--- config.mk ---
export PLATFORM = ihp-sg13g2
export DESIGN_NAME = snake_move_ctrl_flat
export DESIGN_NICKNAME = d
export VERILOG_FILES = /design/src/rtl/snake_move_ctrl_if.sv /design/src/rtl/snake_move_ctrl.sv /design/src/flat_wrapper.sv
export SDC_FILE = /design/constraint.sdc
export NUM_CORES = 1
export LEC_CHECK = 0
export BUFFER_PORTS_ARGS = -buffer_cell sg13g2_buf_2
export CORE_MARGIN = 30
export CORE_UTILIZATION = 30
export CTS_BUF_LIST = sg13g2_buf_8
export DETAILED_ROUTE_END_ITERATION = 10
export PLACE_DENSITY_LB_ADDON = 0.12
export SLEW_MARGIN = 20
export SYNTH_ARGS = -nofsm -noshare
export SYNTH_HDL_FRONTEND = slang
export SYNTH_SLANG_ARGS = --single-unit
--- constraint.sdc ---
create_clock -name uclk -period 3.4 [get_ports uclk]
set_input_delay 0.17 -clock uclk [delete_from_list [all_inputs] [get_ports uclk]]
set_output_delay 0.17 -clock uclk [all_outputs]
set_load 0.02 [all_outputs]
--- src/rtl/snake_move_ctrl_if.sv ---
// Bundles the button inputs, restart request and direction/step outputs of the snake move controller.
// Latency: none; plain signal bundle with no storage.
// Backpressure: none; the bus has no ready, outputs are levels plus a one-cycle strobe. Macro: SNAKE_SPEEDUP_EN adds `eat`.
interface snake_move_ctrl_if;
  logic       btn_up;
  logic       btn_down;
  logic       btn_left;
  logic       btn_right;
  logic       game_reset;
`ifdef SNAKE_SPEEDUP_EN
  logic       eat;
`endif
  logic [2:0] accion;
  logic       mover;
  logic       running;

  // Driver side: raw buttons and restart request in, direction/strobe observed.
  modport master (
`ifdef SNAKE_SPEEDUP_EN
    output eat,
`endif
    output btn_up, btn_down, btn_left, btn_right, game_reset,
    input  accion, mover, running
  );

  // Controller side.
  modport slave (
`ifdef SNAKE_SPEEDUP_EN
    input  eat,
`endif
    input  btn_up, btn_down, btn_left, btn_right, game_reset,
    output accion, mover, running
  );
endinterface

--- src/rtl/snake_move_ctrl.sv ---
// Turns four raw buttons into a committed direction code (accion) and a periodic one-cycle move strobe (mover).
// Latency: press seen 2 sync + DEBOUNCE_CYCLES cycles after the button settles; accion commits one cycle before mover.
// Backpressure: none; game_reset restarts to IDLE. Macro SNAKE_SPEEDUP_EN adds `eat` to shorten the move period.
module snake_move_ctrl #(
  parameter int MOVE_PERIOD     = 2500000,
  parameter int DEBOUNCE_CYCLES = 250000,
  parameter int CNT_W           = 32
`ifdef SNAKE_SPEEDUP_EN
  ,
  parameter int MIN_PERIOD      = 1000000,
  parameter int PERIOD_STEP     = 100000
`endif
) (
  input logic               uclk,
  input logic               rst,
  snake_move_ctrl_if.slave  bus
);

  localparam logic [CNT_W-1:0] ONE     = CNT_W'(1);
  localparam logic [CNT_W-1:0] TWO     = CNT_W'(2);
  localparam logic [CNT_W-1:0] MP      = CNT_W'(MOVE_PERIOD);
  localparam logic [CNT_W-1:0] DB_LAST = CNT_W'(DEBOUNCE_CYCLES - 1);

  typedef enum logic {IDLE, RUN} state_t;

  // Button index order: 0=up, 1=down, 2=left, 3=right.
  logic [3:0]       raw;
  logic [3:0]       sync1;
  logic [3:0]       sync2;
  logic [3:0]       deb;
  logic [CNT_W-1:0] db_cnt [4];
  logic [3:0]       rise;

  logic [2:0]       code;
  logic [2:0]       opp;
  logic             accept;

  state_t           state;
  logic [2:0]       pending;
  logic [2:0]       committed;
  logic [CNT_W-1:0] cnt;
  logic [CNT_W-1:0] per;
  logic [CNT_W-1:0] last_cnt;
  logic [CNT_W-1:0] commit_pt;

  assign raw = {bus.btn_right, bus.btn_left, bus.btn_down, bus.btn_up};

`ifdef SNAKE_SPEEDUP_EN
  localparam logic [CNT_W-1:0] MINP = CNT_W'(MIN_PERIOD);
  localparam logic [CNT_W-1:0] STEP = CNT_W'(PERIOD_STEP);

  logic [CNT_W-1:0] cur_period;
  logic [CNT_W-1:0] act_period;

  // Each eat pulse shortens the requested period, never below MIN_PERIOD.
  always_ff @(posedge uclk or posedge rst) begin
    if (rst) begin
      cur_period <= MP;
    end else if (bus.game_reset) begin
      cur_period <= MP;
    end else if (bus.eat) begin
      if (cur_period >= MINP + STEP) cur_period <= cur_period - STEP;
      else                           cur_period <= MINP;
    end
  end

  assign per = act_period;
`else
  assign per = MP;
`endif

  assign last_cnt  = per - ONE;
  assign commit_pt = per - TWO;

  // Two-flop synchroniser; only the hard reset clears it.
  always_ff @(posedge uclk or posedge rst) begin
    if (rst) begin
      sync1 <= '0;
      sync2 <= '0;
    end else begin
      sync1 <= raw;
      sync2 <= sync1;
    end
  end

  // Debounce: a change is accepted after DEBOUNCE_CYCLES consecutive differing samples.
  always_ff @(posedge uclk or posedge rst) begin
    if (rst) begin
      deb <= '0;
      for (int i = 0; i < 4; i++) db_cnt[i] <= '0;
    end else if (bus.game_reset) begin
      deb <= '0;
      for (int i = 0; i < 4; i++) db_cnt[i] <= '0;
    end else begin
      for (int i = 0; i < 4; i++) begin
        if (sync2[i] == deb[i]) begin
          db_cnt[i] <= '0;
        end else if (db_cnt[i] == DB_LAST) begin
          deb[i]    <= ~deb[i];
          db_cnt[i] <= '0;
        end else begin
          db_cnt[i] <= db_cnt[i] + ONE;
        end
      end
    end
  end

  // Press event: the debounced state is about to go 0->1 on this edge.
  always_comb begin
    rise = '0;
    for (int i = 0; i < 4; i++)
      rise[i] = sync2[i] & ~deb[i] & (db_cnt[i] == DB_LAST);
  end

  // Pick one press (up > down > left > right) and drop reversals of the committed direction.
  always_comb begin
    code = 3'd0;
    if      (rise[0]) code = 3'd1;
    else if (rise[1]) code = 3'd2;
    else if (rise[2]) code = 3'd3;
    else if (rise[3]) code = 3'd4;
    case (committed)
      3'd1:    opp = 3'd2;
      3'd2:    opp = 3'd1;
      3'd3:    opp = 3'd4;
      3'd4:    opp = 3'd3;
      default: opp = 3'd0;
    endcase
    accept = (code != 3'd0) && (code != opp);
  end

  // Move FSM: wait for the first press, then commit and strobe once per period.
  always_ff @(posedge uclk or posedge rst) begin
    if (rst) begin
      state       <= IDLE;
      pending     <= '0;
      committed   <= '0;
      cnt         <= '0;
      bus.accion  <= '0;
      bus.mover   <= 1'b0;
      bus.running <= 1'b0;
`ifdef SNAKE_SPEEDUP_EN
      act_period  <= MP;
`endif
    end else if (bus.game_reset) begin
      state       <= IDLE;
      pending     <= '0;
      committed   <= '0;
      cnt         <= '0;
      bus.accion  <= '0;
      bus.mover   <= 1'b0;
      bus.running <= 1'b0;
`ifdef SNAKE_SPEEDUP_EN
      act_period  <= MP;
`endif
    end else begin
      case (state)
        IDLE: begin
          cnt       <= '0;
          bus.mover <= 1'b0;
`ifdef SNAKE_SPEEDUP_EN
          act_period <= cur_period;
`endif
          if (accept) begin
            pending     <= code;
            committed   <= code;
            bus.accion  <= code;
            bus.running <= 1'b1;
            state       <= RUN;
          end
        end
        RUN: begin
          if (accept) pending <= code;
          // Commit uses the pending value from before this edge; a press now waits a period.
          if (cnt == commit_pt) begin
            committed  <= pending;
            bus.accion <= pending;
          end
          if (cnt == last_cnt) begin
            cnt       <= '0;
            bus.mover <= 1'b1;
`ifdef SNAKE_SPEEDUP_EN
            act_period <= cur_period;
`endif
          end else begin
            cnt       <= cnt + ONE;
            bus.mover <= 1'b0;
          end
        end
        default: state <= IDLE;
      endcase
    end
  end

endmodule

--- src/flat_wrapper.sv ---
// flat-port wrapper written by rule: the top's interface ports become plain ports
module snake_move_ctrl_flat 
#(
  parameter int MOVE_PERIOD     = 2500000,
  parameter int DEBOUNCE_CYCLES = 250000,
  parameter int CNT_W           = 32

)
  (uclk, rst, bus_btn_up, bus_btn_down, bus_btn_left, bus_btn_right, bus_game_reset, bus_accion, bus_mover, bus_running);
  snake_move_ctrl_if bus_i ();
  input logic uclk;
  input logic rst;
  input wire logic [$bits(bus_i.btn_up)-1:0] bus_btn_up;
  input wire logic [$bits(bus_i.btn_down)-1:0] bus_btn_down;
  input wire logic [$bits(bus_i.btn_left)-1:0] bus_btn_left;
  input wire logic [$bits(bus_i.btn_right)-1:0] bus_btn_right;
  input wire logic [$bits(bus_i.game_reset)-1:0] bus_game_reset;
  output wire logic [$bits(bus_i.accion)-1:0] bus_accion;
  output wire logic [$bits(bus_i.mover)-1:0] bus_mover;
  output wire logic [$bits(bus_i.running)-1:0] bus_running;
  assign bus_i.btn_up = bus_btn_up;
  assign bus_i.btn_down = bus_btn_down;
  assign bus_i.btn_left = bus_btn_left;
  assign bus_i.btn_right = bus_btn_right;
  assign bus_i.game_reset = bus_game_reset;
  assign bus_accion = bus_i.accion;
  assign bus_mover = bus_i.mover;
  assign bus_running = bus_i.running;
  snake_move_ctrl #(.MOVE_PERIOD(MOVE_PERIOD), .DEBOUNCE_CYCLES(DEBOUNCE_CYCLES), .CNT_W(CNT_W)) u_core (.uclk(uclk), .rst(rst), .bus(bus_i));
endmodule
==> metrics.txt, run 1 <==
via count=6221; # setup viols final=0; H-tree levels=5; Total Routed Length=25.3 mm; Crit. End Element=register; failing checks=fanout limit; # clock sinks=181; Req. time, crit path=3.58 ns; slowest stage cell on the critical path=nand4_1; CP Cell Sequence=nand4_1 > or3_1 > nor3_1 > a21oi_2 > a221oi_1 > nand2b_1 > mux2_1; area delta synth->final=7.86%; CP arrival=2.17 ns; Die ar.=0.0865 mm^2; ys flop type=dfrbpq_1; Fin Setup TNS=0 ns; largest family of logic cells by synthesized area=simple AND/OR/NAND/NOR gates; wire length on Metal3=11.6 mm; type of origin of the critical path=register; Syn Std Cell Area=0.0165 mm^2; core area=0.0539 mm^2; first-pass GRT wire length=42.5 mm; die width=294 um; worst skew pair latency=0.31 ns; input/output buffers=11; Final GP Congestion=0.461; Hold Path Class=primary input to register; Netlist cell types=32; IO Pins=12; detailed placer's ending HPWL=18.3 mm; clk slew on worst S/H paths=0.03 ns; hold_sp=bus_game_reset; CTS tree=built; average vias per placed instance=6.15; area of the multi-input gates=0.00695 mm^2; antenna fix cells=0; Final Max Tran Viols=0; fillers=3524; sequential share of the synthesized area=0.539; FP Rows=61; worst slew pin tran=0.439 ns; status=complete, but fails checks; initial core utilization=0.305; Final Hold Fails=0; Ys Warns=1; Die Y-Extent=294 um; worst r2r src=u_core.db_cnt[47]$_DFF_PP0_; # nets final=1009; pwr dens=262 mW/mm^2; period utilisation layout=0.586; max-fanout violation count=1; Final min period=1.99 ns; Pwr Total=4.65 mW; Max Cap Viol=0; FF/Latch Area=0.00887 mm^2; XOR/XNOR share of the synthesized area=0.131; dpl cell area=0.0165 mm^2; GRT Resource Usage Total=0.0405; total CTS buffers=49; post-route ant nets=0; CTS root buf=buf_8; Mapped Cells=939; Cells on Worst Hold Path=2; worst reg-to-reg setup slack=1.41 ns; length of the first detailed-routing pass in iterations=4; Compound-Gate Fraction of Synth Area=0.0217; R2R depth=7; synthesis-stage register bit count=181; Avg Inst Size Synth=17.5 um^2; pin count of the biggest net entering global routing=17; Crit path largest cell delay=0.39 ns; share of cells above drive strength 1=0.0712; crit-path max FO=8; Crit Reg-Reg Endpoint=u_core.bus.accion[0]$_DFFE_PP0P_; initial antenna violation count=0; DRC=0; WL per Instance=25.0 um; RSZ-0062 raised after global routing=false; post-synthesis mux area share=0.00551; total grt overflow=0; clk_skew=0.00654 ns; WL Metal2=13.6 mm; worst hold path endpoint=u_core.deb[0]$_DFFE_PP0P_; worst rel slew slack=0.825; routed length on Metal4=103 um; Initial DRC Count=174; critical path class=register to register; Simple-Gate Fraction of Synth Area=0.264; post-synthesis net count=946; Max Root-Sink Buffers=3; vias in the first global route=6745; post-route cell area=0.0177 mm^2; post-cts sizing count=0; # Taps=0; Pleak=2320 nW; Worst VDD drop=0.00343 V; Highest Clock Rate=502 MHz
## layout by cell type (no fill, tap or decap), types with 8 or more instances in the layout
| cell type | count |
|---|---|
| nor4_1 | 35 |
| o21ai_1 | 9 |
| nand4_1 | 44 |
| inv_1 | 42 |
| nand2b_1 | 12 |
| nor2b_1 | 11 |
| xnor2_1 | 70 |
| dfrbpq_1 | 181 |
| nand2_1 | 71 |
| buf_2 | 11 |
| nor3_1 | 12 |
| nand3_1 | 48 |
| a21oi_1 | 20 |
| and4_1 | 22 |
| buf_1 | 51 |
| xor2_1 | 79 |
| buf_8 | 49 |
| and2_1 | 26 |
| nor2_1 | 173 |
| or2_1 | 8 |
## metrics by stage
stage                util  setup WS, ns  hold slack, ns  std cells
finish              0.329          1.41          0.0804       1011
global route        0.329          1.22          0.0677       1011
CTS                 0.329          1.42          0.0635       1011
detailed placement  0.305          1.43           0.187        947
global placement    0.305          1.40           0.186        947
floorplan               -          1.46           0.184        939
## per-layer routing
layer   track usage  vias to the layer above  part of all wire
Metal1            -                     3408                 -
Metal2       0.0969                     2782              0.54
Metal3       0.0679                       31              0.46
Metal4            0                        0            0.0041
Metal5            0                        -                 0
## cells by family (layout without fill, tap and decap cells)
group | after synthesis | in the layout
compound gates | 36 | 36
xor+xnor | 149 | 149
buf+inv | 86 | 158
flops | 181 | 181
mux | 5 | 5
simple gates | 482 | 482
## cell type report
class                      count  share of cell area
multi-input combinational    672               0.392
sequential                   181               0.500
clock inverter                11             0.00337
timing repair buffer          66              0.0302
clock buffer                  49              0.0651
inverter                      32             0.00992
## cells in the mapped netlist, types with 11 or more instances
cell type    n  area [um^2]
a21oi_1     20          181
and2_1      26          236
and4_1      22          319
buf_1       48          348
dfrbpq_1   181         8870
inv_1       32          174
nand2_1     71          515
nand2b_1    12          109
nand3_1     48          435
nand4_1     44          479
nor2_1     173         1260
nor2b_1     11         99.8
nor3_1      12          109
nor4_1      35          381
xnor2_1     70         1020
xor2_1      79         1150
## report_power, final
group / internal (mW) / switching [mW]
clock: 1.07 / 0.626
combinational: 0.0175 / 0.0516
sequential: 2.89 / 0.00476
## worst max-delay path, delay by kind of cell (launching register included)
family          cells  cell delay, ns
simple gates        4            1.08
compound gates      2            0.40
flops               1            0.21
mux                 1            0.18
## sequential cells by signal, summed over array words and instances (netlist names)
signal and cells:
u_core.bus.accion 3, u_core.bus.mover 1, u_core.bus.running 1, u_core.cnt 32, u_core.db_cnt 128, u_core.deb 4
u_core.pending 3, u_core.state 1, u_core.sync1 4, u_core.sync2 4
## worst max-delay path by stage
stage | start | end | cells after the start
2_1_floorplan | rst | u_core.bus.accion[0]$_DFFE_PP0P_ | 1
3_3_place_gp | u_core.db_cnt[114]$_DFF_PP0_ | u_core.bus.accion[0]$_DFFE_PP0P_ | 8
3_5_place_dp | u_core.db_cnt[47]$_DFF_PP0_ | u_core.bus.accion[2]$_DFFE_PP0P_ | 7
4_1_cts | u_core.db_cnt[47]$_DFF_PP0_ | u_core.bus.accion[0]$_DFFE_PP0P_ | 7
5_1_grt | u_core.db_cnt[47]$_DFF_PP0_ | u_core.bus.accion[0]$_DFFE_PP0P_ | 7
6_report | u_core.db_cnt[47]$_DFF_PP0_ | u_core.bus.accion[0]$_DFFE_PP0P_ | 7
## timing repair
action,CTS,global route
setup buffers,0,0
hold buffers,4,0
endpoints found under the setup margin,0,0
hold endpoints to repair,4,0
(Power assumes the default switching activity.)
==> run 2, diff against run 1 <==
clock period = 1.9 ns   (was 3.4 ns; I/O delays follow)
==> run 2 against run 1 <==
The run still ends with fanout limit unresolved. Die area is the same. Final area grew 1.2%. Critical path type unchanged. Sequential share of layout area shrank 0.60 points. Final cell count grew 2.3%. First-iteration DRC count shrank 6.9%. Critical path depth grew 1.
==> metrics.txt, run 2 (synthesis gave the netlist of run 1 again) <==
Initial DRC Count=162 (-6.9%); Worst VDD drop=0.00752 V (+120%); first-pass GRT wire length=42.2 mm (-0.85%); worst slew pin tran=0.327 ns (-0.112 ns); fin util=0.333 (+0.00397); most frequent cells in the layout=dfrbpq_1, nor2_1, xor2_1; Hold Path Class=primary input to asynchronous set/reset pin; pin count of the biggest net entering global routing=17 (unchanged); Final Max Tran Viols=0 (unchanged); total CTS buffers=49 (unchanged); initial core utilization=0.305 (unchanged); WL per Instance=24.9 um (-0.49%); Max Cap Viol=0 (unchanged); worst reg-to-reg setup slack=0.15 ns (-1.26 ns); failing checks=fanout limit; area delta synth->final=9.16%; critical path class=register to register; GRT Resource Usage Total=0.0405 (about the same); FP Rows=61 (unchanged); Reg with most FFs=u_core.db_cnt; total grt overflow=0 (unchanged); Die Y-Extent=294 um (unchanged); crit-path max FO=7 (-1); vias in the first global route=6821 (+1.1%); WL Metal2=13.7 mm (+1.3%); CTS tree=built; post-route ant nets=0 (unchanged); R2R depth=8 (+1); detailed placer's ending HPWL=18.7 mm (+2.2%); wire length on Metal3=12.0 mm (+2.7%); Highest Clock Rate=572 MHz (+14%); share of cells above drive strength 1=0.0793 (+0.00809); largest registers=u_core.db_cnt x128, u_core.cnt x32; RSZ-0062 raised after global routing=false; CP arrival=1.92 ns (-0.25 ns); clk slew on worst S/H paths=0.03 ns (about the same); commonest non-fill, non-tap cell in the layout=dfrbpq_1; DRC=0 (unchanged); pwr dens=465 mW/mm^2 (+77%); die width=294 um (unchanged); Final GP Congestion=0.460 (-0.26%); H-tree levels=5 (unchanged); Crit. End Element=register; status=complete, but fails checks; # setup viols final=0 (unchanged); Die ar.=0.0865 mm^2 (unchanged); average vias per placed instance=6.03 (-1.9%); initial antenna violation count=0 (unchanged); via count=6240 (+0.31%); FF/Latch Area=0.00887 mm^2 (unchanged); antenna fix cells=0 (unchanged); core area=0.0539 mm^2 (unchanged); worst rel slew slack=0.870 (+0.0447); # clock sinks=181 (unchanged); length of the first detailed-routing pass in iterations=4 (unchanged); Pleak=2310 nW (-0.35%); highest metal used=Metal4; # Taps=0 (unchanged); max reg flops=128 (unchanged); Total Routed Length=25.8 mm (+1.8%); input/output buffers=11 (unchanged); Final Hold Fails=0 (unchanged); Final min period=1.75 ns (-0.245 ns); max-fanout violation count=1 (unchanged); IO Pins=12 (unchanged); Pwr Total=8.34 mW (+79%); Max Root-Sink Buffers=3 (unchanged); fillers=3499 (-0.71%); type of origin of the critical path=register; area of the multi-input gates=0.00696 mm^2 (+0.16%); Fin Setup TNS=0 ns (unchanged); clk_skew=0.00492 ns (-0.00162 ns); worst r2r src=u_core.db_cnt[96]$_DFF_PP0_; # nets final=1032 (+2.3%); period utilisation layout=0.919 (+0.334); CTS root buf=buf_8; worst skew pair latency=0.30 ns (about the same); Crit Reg-Reg Endpoint=u_core.db_cnt[116]$_DFF_PP0_; routed length on Metal4=60 um (-42%); Req. time, crit path=2.08 ns (-1.50 ns)
run 2: changes by cell type in the layout (fill, tap and decap cells not counted), sizes merged:
cell / previous run / this run
buf: 111 / 134
run 2: timing repair:
action | in CTS | in global routing
hold buffers | 4 | 0
endpoints found under the setup margin | 0 | 5
setup buffers | 0 | 0
gates resized for setup | 0 | 2
hold endpoints to repair | 4 | 0
run 2: cell type report:
type | instances | share of cell area
clock buffers | 49 | 0.0644
multi-input cells | 672 | 0.388
inverters | 32 | 0.00980
flip-flops and latches | 181 | 0.494
repair buffers | 89 | 0.0411
clock inverters | 11 | 0.00333
run 2: per-layer routing:
metal,vias up,GRT usage
Metal5,-,0
Metal4,0,0
Metal3,16,0.0704
Metal2,2760,0.0938
Metal1,3464,-
run 2: worst max-delay path by stage:
| stage | start | to | slack (ns) | depth (start not counted) |
|---|---|---|---|---|
| 3_3_place_gp | u_core.db_cnt[114]$_DFF_PP0_ | u_core.bus.accion[1]$_DFFE_PP0P_ | 0.04 | 8 |
| 4_1_cts | u_core.db_cnt[114]$_DFF_PP0_ | u_core.bus.accion[1]$_DFFE_PP0P_ | 0.03 | 8 |
| 2_1_floorplan | rst | u_core.bus.accion[0]$_DFFE_PP0P_ | 0.03 | 1 |
| 6_report | u_core.db_cnt[96]$_DFF_PP0_ | u_core.db_cnt[116]$_DFF_PP0_ | 0.15 | 8 |
| 5_1_grt | u_core.db_cnt[10]$_DFF_PP0_ | u_core.bus.accion[1]$_DFFE_PP0P_ | 0.004 | 8 |
| 3_5_place_dp | u_core.db_cnt[114]$_DFF_PP0_ | u_core.bus.accion[1]$_DFFE_PP0P_ | 0.04 | 8 |
run 2: through the flow:
step,instances,area [um^2],hold slack (ns),setup WS [ns]
2_1_floorplan,939,16500,0.127,0.0342
3_3_place_gp,970,16700,0.184,0.0447
3_5_place_dp,970,16700,0.186,0.0381
5_1_grt,1034,18000,0.171,0.00405
4_1_cts,1034,17900,0.161,0.0251
6_report,1034,18000,0.168,0.153
run 2: worst max-delay path: stages (launching register included):
cell	delay, ns
dfrbpq_1	0.23
and4_1	0.25
buf_1	0.13
and4_1	0.19
and4_1	0.20
and4_1	0.27
nand4_1	0.16
xor2_1	0.12
nor2_1	0.05
run 2: report_power, final:
part	internal [mW]	switching, mW
Sequential	5.17	0.00861
Clock	1.91	1.13
Combinational	0.0353	0.0936
==> run 3, diff against run 2 <==
ABC_CLOCK_PERIOD_IN_PS = 1900   (was not set)
CORE_ASPECT_RATIO = 0.5   (was not set)
==> run 3 against run 2 <==
Non-clock buffer count rose by 13. Largest power group unchanged. Via count is 1.8% higher. The flow still finishes with violations (fanout limit). First-iteration DRC count rose by 52%. Register-to-register slack better by 0.02 ns. Sequential power hardly changed. Clock skew is 0.0013 ns higher. Final area rose by 0.63%. Highest routed layer unchanged. Flip-flop and latch count stayed put. Global-route usage shrank 0.080 points. Die area is 2.0% higher.
==> metrics.txt, run 3 (synthesis gave the netlist of run 1 again) <==
# Taps=0 (unchanged); Max Root-Sink Buffers=3 (unchanged); vias in the first global route=6817 (-0.059%); Clock Power Share=0.365 (about the same); Req. time, crit path=2.10 ns (+0.02 ns); CTS root buf=buf_8; IO Pins=12 (unchanged); Hold Path Class=primary input to asynchronous set/reset pin; FF/Latch Area=0.00887 mm^2 (unchanged); Die Y-Extent=226 um (-23%); critical path class=register to register; period utilisation layout=0.911 (-0.00832); switch share=0.148 (+0.000643); antenna fix cells=0 (unchanged); Reg with most FFs=u_core.db_cnt; wire length on Metal3=12.0 mm (about the same); # clock sinks=181 (unchanged); Initial DRC Count=247 (+52%); type of origin of the critical path=register; share of cells above drive strength 1=0.0793 (about the same); area of the multi-input gates=0.00700 mm^2 (+0.50%); input/output buffers=11 (unchanged); CP arrival=1.93 ns (about the same); area delta synth->final=9.85%; failing checks=fanout limit; Total Routed Length=26.1 mm (+1.2%); Sw Pwr=1.24 mW (+0.49%); length of the first detailed-routing pass in iterations=4 (unchanged); post-route ant nets=0 (unchanged); Flop pwr share=0.620 (about the same); worst slew pin tran=0.483 ns (+0.157 ns); clk slew on worst S/H paths=0.03 ns (about the same); via count=6355 (+1.8%); Final Max Tran Viols=0 (unchanged); Highest Clock Rate=578 MHz (+0.91%); largest registers=u_core.db_cnt x128, u_core.cnt x32; clk_skew=0.00627 ns (+0.00134 ns); FP Rows=43 (-30%); total grt overflow=0 (unchanged); status=complete, but fails checks; final worst slack=0.169 ns (+0.0158 ns); Die ar.=0.0882 mm^2 (+2.0%); R2R depth=9 (+1); pwr dens=462 mW/mm^2 (-0.57%); crit-path max FO=8 (+1); routed length on Metal4=261 um (+340%); Pleak=2300 nW (-0.44%); average vias per placed instance=6.07 (+0.58%); pin count of the biggest net entering global routing=17 (unchanged); H-tree levels=5 (unchanged); detailed placer's ending HPWL=18.8 mm (+0.58%); Max Cap Viol=0 (unchanged); max-fanout violation count=1 (unchanged); WL Metal2=13.8 mm (+0.75%); Final min period=1.73 ns (-0.0158 ns); initial antenna violation count=0 (unchanged); GRT Resource Usage Total=0.0397 (-0.000803); first-pass GRT wire length=42.4 mm (+0.66%); initial core utilization=0.306 (+0.000824); core area=0.0538 mm^2 (-0.27%); die width=391 um (+33%); Pint=7.11 mW (about the same); worst skew pair latency=0.32 ns (+0.02 ns); total CTS buffers=49 (unchanged); worst rel slew slack=0.807 (-0.0625); WL per Instance=24.9 um (about the same); Comb pwr share=0.015 (about the same); most frequent cells in the layout=dfrbpq_1, nor2_1, buf_1; CTS tree=built; max reg flops=128 (unchanged); Crit. End Element=register; Worst VDD drop=0.0236 V (+210%); # nets final=1045 (+1.3%); Final Hold Fails=0 (unchanged); Pwr Total=8.35 mW (about the same); # setup viols final=0 (unchanged); fillers=3463 (-1.0%); pre-CTS setup slack=0.00381 ns (-0.0343 ns); DRC=0 (unchanged); commonest non-fill, non-tap cell in the layout=dfrbpq_1; Final GP Congestion=0.455 (-1.1%)
[run 3: changes by cell type in the layout (fill, tap and decap cells not counted)]
cell / before / now
buf_2: 18 / 17
and4_2: 0 / 1
nor4_1: 34 / 31
buf_4: 1 / 0
nor4_2: 8 / 11
and4_1: 22 / 21
dlygate4sd3_1: 4 / 5
buf_1: 65 / 80
buf_8: 50 / 49
[run 3: path summary, 6_finish.rpt]
kind                                         startpoint                               end  slack [ns]
max in group asynchronous                           rst       u_core.db_cnt[51]$_DFF_PP0_        1.29
hold / removal                                      rst       u_core.db_cnt[78]$_DFF_PP0_        0.14
setup / recovery           u_core.db_cnt[110]$_DFF_PP0_  u_core.bus.accion[2]$_DFFE_PP0P_        0.17
hold reg to reg               u_core.sync1[2]$_DFF_PP0_         u_core.sync2[2]$_DFF_PP0_        0.19
setup reg to reg           u_core.db_cnt[110]$_DFF_PP0_  u_core.bus.accion[2]$_DFFE_PP0P_        0.17
min in group uclk             u_core.sync1[2]$_DFF_PP0_         u_core.sync2[2]$_DFF_PP0_        0.19
[run 3: final cells by class]
class,instances,area share
sequential,181,0.491
multi-input combinational,672,0.387
clock buffer,49,0.0640
timing repair buffer,102,0.0452
inverter,32,0.00974
clock inverter,11,0.00331
[run 3: metrics by stage]
stage	instances	cell area (um^2)	setup TNS, ns	hold WS (ns)	util
final	1047	18100	0	0.141	0.336
after CTS	1043	18000	0	0.123	0.335
after global routing	1047	18100	-0.0178	0.128	0.336
after global placement	978	16700	0	0.185	0.311
after detailed placement	978	16700	0	0.186	0.311
after floorplan	939	16500	0	0.127	-
[run 3: timing repair]
item | CTS | global route
endpoints found under the hold margin | 7 | 0
setup buffers | 0 | 4
resized for setup | 0 | 6
hold buffers | 5 | 0
endpoints found under the setup margin | 0 | 7
[run 3: critical path, stage by stage, from the launching register on]
cell and delay (ns):
dfrbpq_1 0.22, and4_2 0.25, nand4_1 0.16, nor4_2 0.21, buf_1 0.14, buf_2 0.13, a21o_1 0.12, a221oi_1 0.05
nand2b_1 0.16, mux2_1 0.17
[run 3: metal layers]
metal / vias up / global-route usage / part of all wire
Metal2: 2823 / 0.0922 / 0.53
Metal4: 0 / 0 / 0.010
Metal1: 3493 / - / -
Metal5: - / 0 / 0
Metal3: 39 / 0.0689 / 0.46
[run 3: power groups by stage]
stage | Combinational (mW) | Sequential (mW) | Clock (mW)
after floorplan | 0.0736 | 5.23 | 0
after global routing | 0.145 | 5.17 | 3.30
after CTS | 0.132 | 5.17 | 3.13
after global placement | 0.125 | 5.22 | 0
after detailed placement | 0.125 | 5.22 | 0
final | 0.126 | 5.18 | 3.05
